## src/rtl/vote_pkg.sv

```systemverilog
// rtl/vote_pkg.sv - shared FSM state type, pass-rule codes and width helpers for vote_session_ctrl
package vote_pkg;

    typedef enum logic [1:0] {
        IDLE  = 2'd0,
        OPEN  = 2'd1,
        TALLY = 2'd2,
        DONE  = 2'd3
    } vote_state_e;

    localparam int MODE_MAJORITY  = 0;
    localparam int MODE_THRESHOLD = 1;

    function automatic int cnt_width(input int n_voters);
        return $clog2(n_voters + 1);
    endfunction

    function automatic int id_width(input int n_voters);
        return (n_voters > 2) ? $clog2(n_voters) : 1;
    endfunction

endpackage

```

## src/rtl/vote_session_ctrl_if.sv

```systemverilog
// rtl/vote_session_ctrl_if.sv - ballot valid/ready handshake bundle between voter logic and vote_session_ctrl
interface vote_session_ctrl_if #(
    parameter int ID_W = 2
) ();
    logic            ballot_valid;
    logic [ID_W-1:0] ballot_id;
    logic            ballot_yes;
    logic            ballot_ready;

    modport master (output ballot_valid, ballot_id, ballot_yes, input ballot_ready);
    modport slave  (input ballot_valid, ballot_id, ballot_yes, output ballot_ready);
endinterface

```

## src/rtl/vote_ballot_box.sv

```systemverilog
// rtl/vote_ballot_box.sv - voted mask, duplicate/range screening and yes/no counters for one session
module vote_ballot_box
    import vote_pkg::*;
#(
    parameter int N_VOTERS = 4,
    parameter int ID_W     = id_width(N_VOTERS),
    parameter int CNT_W    = cnt_width(N_VOTERS)
) (
    input  logic             clk,
    input  logic             rst,
    input  logic             clear,
    input  logic             accept,
    input  logic [ID_W-1:0]  id,
    input  logic             yes,
    output logic [CNT_W-1:0] yes_count,
    output logic [CNT_W-1:0] no_count,
    output logic             all_voted,
    output logic             reject
);

    logic [N_VOTERS-1:0] voted_q, voted_d;
    logic [CNT_W-1:0]    yes_q, yes_d;
    logic [CNT_W-1:0]    no_q, no_d;
    logic                in_range;

    assign in_range = ($unsigned(32'(id)) < $unsigned(N_VOTERS));
    assign reject   = !in_range || voted_q[id];

    always_comb begin
        voted_d = voted_q;
        yes_d   = yes_q;
        no_d    = no_q;
        if (clear) begin
            voted_d = '0;
            yes_d   = '0;
            no_d    = '0;
        end else if (accept) begin
            voted_d[id] = 1'b1;
            if (yes) begin
                yes_d = yes_q + CNT_W'(1);
            end else begin
                no_d = no_q + CNT_W'(1);
            end
        end
    end

    // Auto-close looks at the mask including this cycle's ballot.
    assign all_voted = &voted_d;

    always_ff @(posedge clk or posedge rst) begin
        if (rst) begin
            voted_q <= '0;
            yes_q   <= '0;
            no_q    <= '0;
        end else begin
            voted_q <= voted_d;
            yes_q   <= yes_d;
            no_q    <= no_d;
        end
    end

    assign yes_count = yes_q;
    assign no_count  = no_q;

endmodule

```

## src/rtl/vote_session_ctrl.sv

```systemverilog
// rtl/vote_session_ctrl.sv - N-voter session FSM with ballot screening and pass evaluation
// Optional auto-close timer is built only when VOTE_TIMEOUT_EN is defined.
module vote_session_ctrl
    import vote_pkg::*;
#(
    parameter int N_VOTERS  = 4,
    parameter int ID_W      = id_width(N_VOTERS),
    parameter int CNT_W     = cnt_width(N_VOTERS),
    parameter int MODE      = MODE_MAJORITY,
    parameter int THRESHOLD = (N_VOTERS / 2) + 1,
    parameter int TIMEOUT   = 256
) (
    input  logic                clk,
    input  logic                rst,
    input  logic                start,
    input  logic                close,
    vote_session_ctrl_if.slave  bal,
    output logic                ballot_err,
    output logic                busy,
    output logic                result_valid,
    output logic                pass,
    output logic [CNT_W-1:0]    yes_count,
    output logic [CNT_W-1:0]    no_count,
    output logic                timed_out
);

    vote_state_e      state_q, state_d;
    logic             err_q, err_d;
    logic             pass_q, pass_d;
    logic             ready;
    logic             hs;
    logic             accept;
    logic             reject;
    logic             all_voted;
    logic             open_entry;
    logic             timeout_hit;
    logic             pass_eval;
    logic [CNT_W-1:0] yes_cnt, no_cnt;

    assign ready  = (state_q == OPEN);
    assign hs     = bal.ballot_valid && ready;
    assign accept = hs && !reject;

    vote_ballot_box #(
        .N_VOTERS (N_VOTERS),
        .ID_W     (ID_W),
        .CNT_W    (CNT_W)
    ) u_box (
        .clk       (clk),
        .rst       (rst),
        .clear     (open_entry),
        .accept    (accept),
        .id        (bal.ballot_id),
        .yes       (bal.ballot_yes),
        .yes_count (yes_cnt),
        .no_count  (no_cnt),
        .all_voted (all_voted),
        .reject    (reject)
    );

    // A tie or an empty session fails under majority because yes > no is strict.
    assign pass_eval = (MODE == MODE_THRESHOLD) ? (yes_cnt >= CNT_W'(THRESHOLD))
                                                : (yes_cnt > no_cnt);

    always_comb begin
        state_d    = state_q;
        pass_d     = pass_q;
        err_d      = 1'b0;
        open_entry = 1'b0;
        case (state_q)
            IDLE, DONE: begin
                if (start) begin
                    state_d    = OPEN;
                    open_entry = 1'b1;
                    pass_d     = 1'b0;
                end
            end
            OPEN: begin
                err_d = hs && reject;
                if (close || all_voted || timeout_hit) begin
                    state_d = TALLY;
                end
            end
            TALLY: begin
                pass_d  = pass_eval;
                state_d = DONE;
            end
            default: state_d = IDLE;
        endcase
    end

    always_ff @(posedge clk or posedge rst) begin
        if (rst) begin
            state_q <= IDLE;
            err_q   <= 1'b0;
            pass_q  <= 1'b0;
        end else begin
            state_q <= state_d;
            err_q   <= err_d;
            pass_q  <= pass_d;
        end
    end

`ifdef VOTE_TIMEOUT_EN
    localparam int TM_W = (TIMEOUT > 2) ? $clog2(TIMEOUT) : 1;

    logic [TM_W-1:0] timer_q, timer_d;
    logic            timed_out_q, timed_out_d;

    assign timeout_hit = (state_q == OPEN) && (timer_q == TM_W'(TIMEOUT - 1));

    always_comb begin
        timer_d     = timer_q;
        timed_out_d = timed_out_q;
        if (open_entry) begin
            timer_d     = '0;
            timed_out_d = 1'b0;
        end else if (state_q == OPEN) begin
            timer_d = timer_q + TM_W'(1);
            // An explicit or auto close in the expiry cycle wins over the timeout flag.
            if (timeout_hit && !close && !all_voted) begin
                timed_out_d = 1'b1;
            end
        end
    end

    always_ff @(posedge clk or posedge rst) begin
        if (rst) begin
            timer_q     <= '0;
            timed_out_q <= 1'b0;
        end else begin
            timer_q     <= timer_d;
            timed_out_q <= timed_out_d;
        end
    end

    assign timed_out = timed_out_q;
`else
    localparam int unused_timeout = TIMEOUT;

    assign timeout_hit = 1'b0;
    assign timed_out   = 1'b0;
`endif

    assign bal.ballot_ready = ready;
    assign ballot_err       = err_q;
    assign busy             = (state_q == OPEN) || (state_q == TALLY);
    assign result_valid     = (state_q == DONE);
    assign pass             = pass_q;
    assign yes_count        = yes_cnt;
    assign no_count         = no_cnt;

endmodule

```

## src/flat_wrapper.sv

```systemverilog
// flat-port wrapper written by rule: the top's interface ports become plain ports
module vote_session_ctrl_flat import vote_pkg::*;
#(
    parameter int N_VOTERS  = 4,
    parameter int ID_W      = id_width(N_VOTERS),
    parameter int CNT_W     = cnt_width(N_VOTERS),
    parameter int MODE      = MODE_MAJORITY,
    parameter int THRESHOLD = (N_VOTERS / 2) + 1,
    parameter int TIMEOUT   = 256
)
  (clk, rst, start, close, ballot_err, busy, result_valid, pass, yes_count, no_count, timed_out, bal_ballot_valid, bal_ballot_id, bal_ballot_yes, bal_ballot_ready);
  vote_session_ctrl_if #(.ID_W(ID_W)) bal_i ();
  input  logic clk;
  input  logic rst;
  input  logic start;
  input  logic close;
  output logic ballot_err;
  output logic busy;
  output logic result_valid;
  output logic pass;
  output logic [CNT_W-1:0] yes_count;
  output logic [CNT_W-1:0] no_count;
  output logic timed_out;
  input wire logic [$bits(bal_i.ballot_valid)-1:0] bal_ballot_valid;
  input wire logic [$bits(bal_i.ballot_id)-1:0] bal_ballot_id;
  input wire logic [$bits(bal_i.ballot_yes)-1:0] bal_ballot_yes;
  output wire logic [$bits(bal_i.ballot_ready)-1:0] bal_ballot_ready;
  assign bal_i.ballot_valid = bal_ballot_valid;
  assign bal_i.ballot_id = bal_ballot_id;
  assign bal_i.ballot_yes = bal_ballot_yes;
  assign bal_ballot_ready = bal_i.ballot_ready;
  vote_session_ctrl #(.N_VOTERS(N_VOTERS), .ID_W(ID_W), .CNT_W(CNT_W), .MODE(MODE), .THRESHOLD(THRESHOLD), .TIMEOUT(TIMEOUT)) u_core (.clk(clk), .rst(rst), .start(start), .close(close), .bal(bal_i), .ballot_err(ballot_err), .busy(busy), .result_valid(result_valid), .pass(pass), .yes_count(yes_count), .no_count(no_count), .timed_out(timed_out));
endmodule
```

## config.mk

```make
export PLATFORM = asap7
export DESIGN_NAME = vote_session_ctrl_flat
export DESIGN_NICKNAME = d
export VERILOG_FILES = /design/src/rtl/vote_pkg.sv /design/src/rtl/vote_session_ctrl_if.sv /design/src/rtl/vote_ballot_box.sv /design/src/rtl/vote_session_ctrl.sv /design/src/flat_wrapper.sv
export SDC_FILE = /design/constraint.sdc
export NUM_CORES = 1
export LEC_CHECK = 0
export BUFFER_PORTS_ARGS = -buffer_cell BUFx2_ASAP7_75t_R
export CAP_MARGIN = 20
export CORE_UTILIZATION = 58
export CORNER = WC
export CTS_BUF_LIST = BUFx8_ASAP7_75t_R BUFx16f_ASAP7_75t_R
export DETAILED_ROUTE_END_ITERATION = 10
export PLACE_DENSITY = 0.87
export SLEW_MARGIN = 0
export SYNTH_ARGS = -nofsm -noshare
export SYNTH_HDL_FRONTEND = slang
export SYNTH_SLANG_ARGS = --single-unit
export TNS_END_PERCENT = 20
```

## constraint.sdc

```tcl
# times in ps, capacitances in fF
create_clock -name clk -period 970 [get_ports clk]
set_input_delay 194 -clock clk [delete_from_list [all_inputs] [get_ports clk]]
set_output_delay 194 -clock clk [all_outputs]
set_load 0.5 [all_outputs]
```

==> results of run 1 <==
==> layout make-up <==
| class | instances | area (um2) |
|---|---|---|
| inverter | 22 | 0.977 |
| timing repair buffer | 18 | 1.31 |
| tie | 15 | 0.656 |
| sequential | 14 | 5.31 |
| tap | 32 | 0.933 |
| multi-input combinational | 52 | 5.60 |
| fill | 99 | 4.34 |
| clock buffer | 4 | 0.700 |
==> per-stage QoR <==
stage / hold slack, ps / utilization / std cells / power [uW] / cell area (um2)
after floorplan: 105 / - / 109 / 46.0 / 13.1
after global placement: 99.5 / 0.746 / 153 / 51.0 / 14.8
after detailed placement: 103 / 0.746 / 153 / 51.4 / 14.8
after CTS: 104 / 0.781 / 157 / 66.9 / 15.5
after global routing: 107 / 0.781 / 157 / 69.5 / 15.5
final: 102 / 0.781 / 157 / 66.6 / 15.5
==> final timing paths <==
kind                                              to  cells past startpoint
max                                 bal_ballot_ready                      4
min                                      u_core.pass                      2
max reg2reg                 u_core.u_box.no_count[2]                      5
min reg2reg                              u_core.pass                      2
max in group asynchronous    u_core.u_box.voted_q[3]                      2
min in group asynchronous  u_core.u_box.yes_count[1]                      2
==> tightest hold or removal path, delay by kind of cell (launching register included) <==
| family | cells | cell delay, ps |
|---|---|---|
| flip-flops | 1 | 78 |
| AO/OA/AOI/OAI | 1 | 30 |
| buffers and inverters | 1 | 16 |
==> cells in the final DEF (no fill, tap or decap), types with 2 or more instances in the layout <==
| master | instances |
|---|---|
| INVx1 | 21 |
| BUFx2 | 18 |
| DFFASRHQNx1 | 14 |
| TIEHIx1 | 14 |
| OR3x1 | 6 |
| OAI21x1 | 6 |
| AND2x2 | 6 |
| NAND2x1 | 4 |
| OA211x2 | 4 |
| AND3x2 | 4 |
| BUFx8 | 4 |
| XNOR2x1 | 3 |
| OR5x1 | 3 |
| MAJx2 | 3 |
| NOR2x1 | 3 |
| OR4x1 | 2 |
| OA21x2 | 2 |
==> logic make-up (layout without fill, tap and decap cells) <==
logic type	after synthesis	count (layout)
other	2	15
AOI/OAI and AO/OA	15	15
DFF	14	14
adders and majority gates	3	3
and+or+nand+nor	31	31
buffers and inverters	28	44
xor gates and xnor gates	3	3
==> flip-flops by register name, summed over array words and instances (netlist names) <==
signal / cells
u_core.ballot_err: 1
u_core.u_box.no_count: 3
u_core.u_box.yes_count: 3
u_core.u_box.voted_q: 4
u_core.state_q: 2
u_core.pass: 1
==> metal layers <==
| layer | global-route usage | vias up | part of all wire |
|---|---|---|---|
| M5 | 0.0472 | 0 | 0.082 |
| M2 | 0.129 | 496 | 0.32 |
| M3 | 0.128 | 62 | 0.50 |
| M6 | 0 | 0 | 0 |
| M1 | - | 347 | - |
| M4 | 0.0196 | 18 | 0.096 |
| M7 | 0 | - | 0 |
==> power groups by stage <==
stage	logic, uW	clock network, uW	registers, uW
6_report	29.3	15.4	21.9
5_1_grt	31.1	16.1	22.2
4_1_cts	29.5	15.6	21.9
3_5_place_dp	29.3	0	22.1
3_3_place_gp	29.1	0	21.9
2_1_floorplan	25.5	0	20.5
==> impl_metrics.json, run 1 <==
{
  "grt_pass1_wl_um": 348,
  "syn-cell-area_um2": 12.5,
  "cp_max_fo": 9,
  "synth_cell_types": 26,
  "clock_skew_ps": 1.59,
  "finalSetupTns_ps": 0,
  "yosys.area.top_type_share": 0.424,
  "p_sw_frac": 0.356,
  "synth_comb_area_leader": "simple AND/OR/NAND/NOR gates",
  "clkSlewWorstSetupHoldPaths_ps": 18,
  "hold_viol_final": 0,
  "period_minus_slack_ps": 538,
  "cts_root_buf": "BUFx8",
  "crit_start": "u_core.state_q[0]",
  "cts_buffers": 3,
  "fmax_ghz": 1.86,
  "clock_path_buffers": 2,
  "setup_slack_ps": 432,
  "gr-total-overflow": 0,
  "grt_max_degree": 15,
  "layout_worst_path_cycle_share": 0.554,
  "p_leak_uw": 0.161,
  "yosysMostFrequentCell": "INVx1",
  "postCtsSetupRepairBufs": 0,
  "hp-class": "reg -> reg",
  "ir_drop_uv": 2350,
  "synth_top_cell_by_area": "DFFASRHQNx1",
  "path_buf_inv": 3,
  "holdBufCountCts": 0,
  "track_usage": 0.0654,
  "first_pass_iters": 2,
  "ioPinCount": 20,
  "p_per_area_nw_per_um2": 4300,
  "r2r_start": "u_core.state_q[1]",
  "synth_xor_area_frac": 0.0420,
  "arrival_ps": 344,
  "portBuffers": 18,
  "drive_above_1_share": 0.344,
  "yosys_register_bits": 14,
  "fp.dieH_um": 6.64,
  "drc": 0,
  "core-area_um2": 19.8,
  "drt-m2-wl_um": 66,
  "cpMostUsedCell": "INVx1",
  "worst_pin_slew_ps": 185,
  "avgSynthCellArea_um2": 0.130,
  "finalWeightedCongestion": 0.486,
  "dieWidth_um": 6.64,
  "viasPerCell": 5.88,
  "netlist_instances": 96,
  "crit_slowest_cell": "DFFASRHQNx1",
  "cts.repair.resized": 0,
  "route.m3.wl_um": 103,
  "seq_power_share": 0.329,
  "rsz0062_at_grt": "no",
  "start_util": 0.631,
  "status": "complete, no violations",
  "start_kind": "register",
  "drt_iter0_drc": 34,
  "synthTopCellsByCount": "21 x INVx1, 14 x DFFASRHQNx1, 6 x AND2x2, 6 x OAI21x1, 6 x OR3x1",
  "via_count": 923,
  "max_cap_viol_count": 0,
  "htree_levels": 1,
  "m4_wirelength_um": 20,
  "ys_warn_count": 1,
  "cp.required_ps": 776,
  "synthSimpleGateAreaFrac": 0.237,
  "synthArstFlopShare": 1.00,
  "dp_slack_ps": 458,
  "synthFlopType": "DFFASRHQNx1",
  "wl_per_cell_um": 1.32,
  "row_count": 16,
  "criticalPathCategory": "reg -> out",
  "internal_power_uw": 42.7,
  "n_antenna_cell": 0,
  "fin_nets": 134,
  "clockPowerShare": 0.231,
  "power_frac_comb": 0.440,
  "power_switching_uw": 23.7,
  "hpwl_um": 171,
  "cp-end-kind": "output pin",
  "synth-compound-area-share": 0.138,
  "cts.sink_count": 14,
  "antenna_left": 0,
  "cp_top_family": "flip-flops",
  "area_delta_synth_final_pct": 23.8,
  "clock_latency_ps": 61,
  "path_cells": "INVx1 > NAND2x1 > INVx1 > BUFx2",
  "hp-start": "u_core.pass",
  "crit_path_max_incr_delay_ps": 134,
  "yosys.area_share.adder": 0.0315,
  "r2r_setup_slack_ps": 547,
  "synth.area.top_cells": "DFFASRHQNx1 42%, INVx1 7.3%, OAI21x1 5.6%",
  "first_global_vias": 861,
  "slew_headroom": 0.422,
  "synth-seq-area-share": 0.424,
  "report.final.slew_viol_count": 0,
  "cts_tree": "done",
  "drt_wl_total_um": 208,
  "setup_viol": 0,
  "dieArea_um2": 44.1
}
Power figures use the tool's default switching activity.
==> run 2, diff against run 1 <==
--- a/config.mk
+++ b/config.mk
@@ -7,11 +7,11 @@
 export LEC_CHECK = 0
 export BUFFER_PORTS_ARGS = -buffer_cell BUFx2_ASAP7_75t_R
 export CAP_MARGIN = 20
-export CORE_UTILIZATION = 58
+export CORE_UTILIZATION = 54
 export CORNER = WC
 export CTS_BUF_LIST = BUFx8_ASAP7_75t_R BUFx16f_ASAP7_75t_R
 export DETAILED_ROUTE_END_ITERATION = 10
-export PLACE_DENSITY = 0.87
+export PLACE_DENSITY = 0.83
 export SLEW_MARGIN = 0
 export SYNTH_ARGS = -nofsm -noshare
 export SYNTH_HDL_FRONTEND = slang
==> constraint.sdc (replaced) <==
# times in ps, capacitances in fF
create_clock -name clk -period 540 [get_ports clk]
set_input_delay 108 -clock clk [delete_from_list [all_inputs] [get_ports clk]]
set_output_delay 108 -clock clk [all_outputs]
set_load 0.5 [all_outputs]
==> impl_metrics.json, run 2 (synthesis gave the netlist of run 1 again) <==
{
  "viasPerCell": 5.75,
  "track_usage": 0.0619,
  "area_delta_synth_final_pct": 24.2,
  "hold_ws_ps": 87.4,
  "cts.sink_count": 14,
  "arrival_ps": 348,
  "regArea_um2": 5.31,
  "gr-total-overflow": 0,
  "multi_input_area_um2": 5.60,
  "start_util": 0.574,
  "row_count": 17,
  "drive_above_1_share": 0.344,
  "path_cells": "INVx1 > NAND2x1 > INVx1 > BUFx2",
  "drt_wl_total_um": 211,
  "n_antenna_cell": 0,
  "top_register": "u_core.u_box.voted_q",
  "cts_buffers": 3,
  "htree_levels": 1,
  "drt_iter0_drc": 14,
  "fmax_ghz": 2.19,
  "cpMostUsedCell": "INVx1",
  "internal_power_uw": 76.8,
  "ioPinCount": 20,
  "clock_skew_ps": 1.07,
  "portBuffers": 18,
  "seq_power_share": 0.329,
  "finalSetupTns_ps": 0,
  "path_buf_inv": 3,
  "dieWidth_um": 6.81,
  "stdcell_count": 159,
  "hp-class": "in -> reg",
  "final_common_cell": "INVx1",
  "cp_max_fo": 9,
  "worst_pin_slew_ps": 179,
  "cp.required_ps": 432,
  "cts.repair.resized": 0,
  "grt_max_degree": 15,
  "antenna_left": 0,
  "setup_viol": 0,
  "core-area_um2": 21.8,
  "fin_nets": 134,
  "clkSlewWorstSetupHoldPaths_ps": 19,
  "crit_slowest_cell": "DFFASRHQNx1",
  "hold_viol_final": 0,
  "cts_tree": "done",
  "clock_latency_ps": 60,
  "drc": 0,
  "p_sw_frac": 0.358,
  "final_cell_mix": "21 x INVx1, 18 x BUFx2, 14 x DFFASRHQNx1, 14 x TIEHIx1",
  "max_cap_viol_count": 0,
  "power_frac_comb": 0.441,
  "period_minus_slack_ps": 456,
  "crit_path_max_incr_delay_ps": 135,
  "cts_root_buf": "BUFx8",
  "first_pass_iters": 2,
  "postCtsSetupRepairBufs": 0,
  "p_leak_uw": 0.161,
  "report.final.slew_viol_count": 0,
  "n_fill_cell": 119,
  "largest_reg_flops": 4,
  "ir_drop_uv": 3810,
  "wl_per_cell_um": 1.33,
  "cp-end-kind": "output pin",
  "p_per_area_nw_per_um2": 7710,
  "criticalPathCategory": "reg -> out",
  "slew_headroom": 0.439,
  "fp.dieH_um": 6.81,
  "clock_path_buffers": 2,
  "layout_worst_path_cycle_share": 0.844,
  "holdBufCountCts": 0,
  "hpwl_um": 168,
  "start_kind": "register",
  "power_switching_uw": 43.0,
  "cp_top_family": "flip-flops",
  "dieArea_um2": 46.4,
  "placed_cells": 155,
  "first_global_vias": 846,
  "clockPowerShare": 0.230,
  "rsz0062_at_grt": "no",
  "finalWeightedCongestion": 0.482,
  "status": "complete, no violations",
  "grt_pass1_wl_um": 347,
  "via_count": 915
}
[run 2: layer usage]
layer,routed length (um),track usage,vias to the layer above
M3,106,0.125,64
M5,11,0.0293,0
M7,0,0,-
M4,20,0.0200,16
M6,0,0,0
M1,-,-,345
M2,73,0.129,490
[run 2: worst register-to-register path: cells and delay by family, from the launching register on]
kind,cells,stage delay [ps]
and+or+nand+nor,3,199
buffers and inverters,1,46
DFF,1,126
AOI/OAI and AO/OA,1,26
[run 2: final timing paths]
| kind | cells after the start | start | endpoint | slack, ps |
|---|---|---|---|---|
| max in group asynchronous | 2 | rst | u_core.u_box.voted_q[0] | 413 |
| min in group asynchronous | 2 | rst | u_core.u_box.no_count[2] | 93 |
| hold reg to reg | 2 | u_core.pass | u_core.pass | 100 |
| setup reg to reg | 5 | u_core.state_q[1] | u_core.u_box.no_count[2] | 114 |
| setup / recovery | 4 | u_core.state_q[0] | bal_ballot_ready | 84 |
| hold / removal | 3 | bal_ballot_yes | u_core.u_box.no_count[0] | 87 |
[run 2: through the flow]
step	util	setup WS [ps]	power [uW]	cell area (um2)
3_3_place_gp	0.680	120	91.6	14.8
4_1_cts	0.713	85.3	120	15.5
3_5_place_dp	0.680	116	92.3	14.8
6_report	0.713	84.1	120	15.5
5_1_grt	0.713	67.7	124	15.5
2_1_floorplan	-	138	82.5	13.1
[run 2: power by group through the flow]
| stage | combinational, uW | clock (uW) | sequential [uW] |
|---|---|---|---|
| 2_1_floorplan | 45.7 | 0 | 36.8 |
| 3_3_place_gp | 52.2 | 0 | 39.4 |
| 3_5_place_dp | 52.6 | 0 | 39.7 |
| 4_1_cts | 53.1 | 27.8 | 39.4 |
| 5_1_grt | 55.9 | 28.4 | 40.0 |
| 6_report | 52.9 | 27.6 | 39.4 |
[run 2: layout make-up]
type	instances	share of cell area
well taps	34	0.0638
repair buffers	18	0.0844
inverters	22	0.0629
multi-input cells	52	0.360
tie cells	15	0.0422
flip-flops and latches	14	0.341
clock buffers	4	0.0450
==> run 3, diff against run 2 <==
==> constraint.sdc (replaced) <==
# times in ps, capacitances in fF
create_clock -name clk -period 450 [get_ports clk]
set_input_delay 90 -clock clk [delete_from_list [all_inputs] [get_ports clk]]
set_output_delay 90 -clock clk [all_outputs]
set_load 0.5 [all_outputs]
==> impl_metrics.json, run 3 (synthesis gave the netlist of run 1 again) <==
{
  "max_cap_viol_count": 0,
  "path_buf_inv": 4,
  "via_count": 895,
  "top_register": "u_core.u_box.voted_q",
  "m4_wirelength_um": 18,
  "status": "complete, no violations",
  "hold_viol_final": 0,
  "clock_skew_ps": 1.06,
  "gr-total-overflow": 0,
  "layout_worst_path_cycle_share": 0.944,
  "finalWeightedCongestion": 0.484,
  "drc": 0,
  "start_kind": "register",
  "row_count": 17,
  "multi_input_area_um2": 5.60,
  "crit_slowest_cell": "DFFASRHQNx1",
  "p_per_area_nw_per_um2": 9340,
  "criticalPathCategory": "reg -> out",
  "first_global_vias": 873,
  "cp_max_fo": 6,
  "dieArea_um2": 46.4,
  "dpl-instance-area_um2": 15.0,
  "path_cells": "BUFx2 > INVx1 > NAND2x1 > INVx1 > BUFx2",
  "cp_top_family": "buffers and inverters",
  "ir_drop_uv": 5430,
  "cp-end-kind": "output pin",
  "ioPinCount": 20,
  "stdcell_area_um2": 15.9,
  "crit_end": "bal_ballot_ready",
  "hp-class": "in -> reg",
  "clock_path_buffers": 2,
  "arrival_ps": 335,
  "finalSetupTns_ps": 0,
  "fin_nets": 139,
  "route.m3.wl_um": 107,
  "p_leak_uw": 0.168,
  "htree_levels": 1,
  "crit_start": "u_core.state_q[0]",
  "drt_iter0_drc": 65,
  "drive_above_1_share": 0.369,
  "clkSlewWorstSetupHoldPaths_ps": 19,
  "start_util": 0.574,
  "r2r_start": "u_core.state_q[0]",
  "crit_path_max_incr_delay_ps": 107,
  "area_delta_synth_final_pct": 27.2,
  "slew_headroom": 0.429,
  "cp.depth": 5,
  "period_minus_slack_ps": 425,
  "clock_latency_ps": 61,
  "antenna_left": 0,
  "final_common_cell": "BUFx2",
  "first_pass_iters": 3,
  "track_usage": 0.0665,
  "grt_max_degree": 15,
  "n_fill_cell": 121,
  "hpwl_um": 174,
  "rsz0062_at_grt": "no",
  "regArea_um2": 5.31,
  "cts.sink_count": 14,
  "drt-m2-wl_um": 81,
  "r2r_end": "u_core.u_box.no_count[2]",
  "cts_tree": "done",
  "setup_viol": 0,
  "report.final.slew_viol_count": 0,
  "viasPerCell": 5.46,
  "r2r_setup_slack_ps": 57,
  "drt_wl_total_um": 221,
  "n_antenna_cell": 0,
  "cp.required_ps": 360,
  "fmax_ghz": 2.35,
  "hp-start": "bal_ballot_yes",
  "worst_pin_slew_ps": 183,
  "largest_reg_flops": 4,
  "grt_pass1_wl_um": 372,
  "dieWidth_um": 6.81,
  "cts_buffers": 3,
  "final_cell_mix": "23 x BUFx2, 21 x INVx1, 14 x DFFASRHQNx1, 14 x TIEHIx1",
  "core-area_um2": 21.8,
  "r2r_cells": 5,
  "portBuffers": 18,
  "cts_root_buf": "BUFx8",
  "fp.dieH_um": 6.81,
  "wl_per_cell_um": 1.35
}
==> run 3: where the power goes <==
part | leakage [uW] | internal [uW] | total (uW) | switching, uW
Clock | 0.0132 | 23.5 | 33.4 | 9.90
Sequential | 0.0282 | 36.1 | 43.6 | 7.47
Combinational | 0.126 | 36.0 | 71.6 | 35.4
==> run 3: area by class of cell <==
cell class                      instances  area share
Tap cell                               34      0.0623
Multi-Input combinational cell         52       0.352
Tie cell                               15      0.0412
Clock buffer                            4      0.0440
Sequential cell                        14       0.334
Inverter                               22      0.0614
Timing Repair Buffer                   23       0.105
==> run 3: repair_timing <==
action | in CTS | in global routing
endpoints found under the setup margin | 0 | 1
hold buffers | 0 | 0
setup buffers | 0 | 3
resized for setup | 0 | 0
==> run 3: how the worst min path moves through the flow <==
stage | end | slack (ps) | cells past startpoint
floorplan | u_core.u_box.voted_q[0] | 105 | 2
global placement | u_core.pass | 100 | 2
detailed placement | u_core.pass | 102 | 2
CTS | u_core.u_box.no_count[0] | 69 | 3
global route | u_core.u_box.no_count[0] | 71 | 3
finish | u_core.u_box.no_count[0] | 69 | 3
==> run 3: metal layers <==
| metal | share of wire | GRT usage |
|---|---|---|
| M7 | 0 | 0 |
| M6 | 0 | 0 |
| M5 | 0.059 | 0.0351 |
| M4 | 0.081 | 0.0162 |
| M3 | 0.48 | 0.126 |
| M2 | 0.37 | 0.151 |
==> run 3: tightest hold or removal path, delay by kind of cell <==
family | cells | cell delay, ps
AND/OR/NAND/NOR | 1 | 26
buffers and inverters | 1 | 24
AO/OA/AOI/OAI | 1 | 13
==> run 3: through the flow <==
stage	worst slack, ps	instances	total power (uW)	utilization	hold slack, ps
floorplan	48.4	109	99.0	-	105
global placement	47.6	157	112	0.687	100
detailed placement	42.6	157	113	0.687	102
CTS	9.65	161	146	0.719	69.3
global route	16.1	164	154	0.729	70.5
finish	25.3	164	149	0.729	69.4
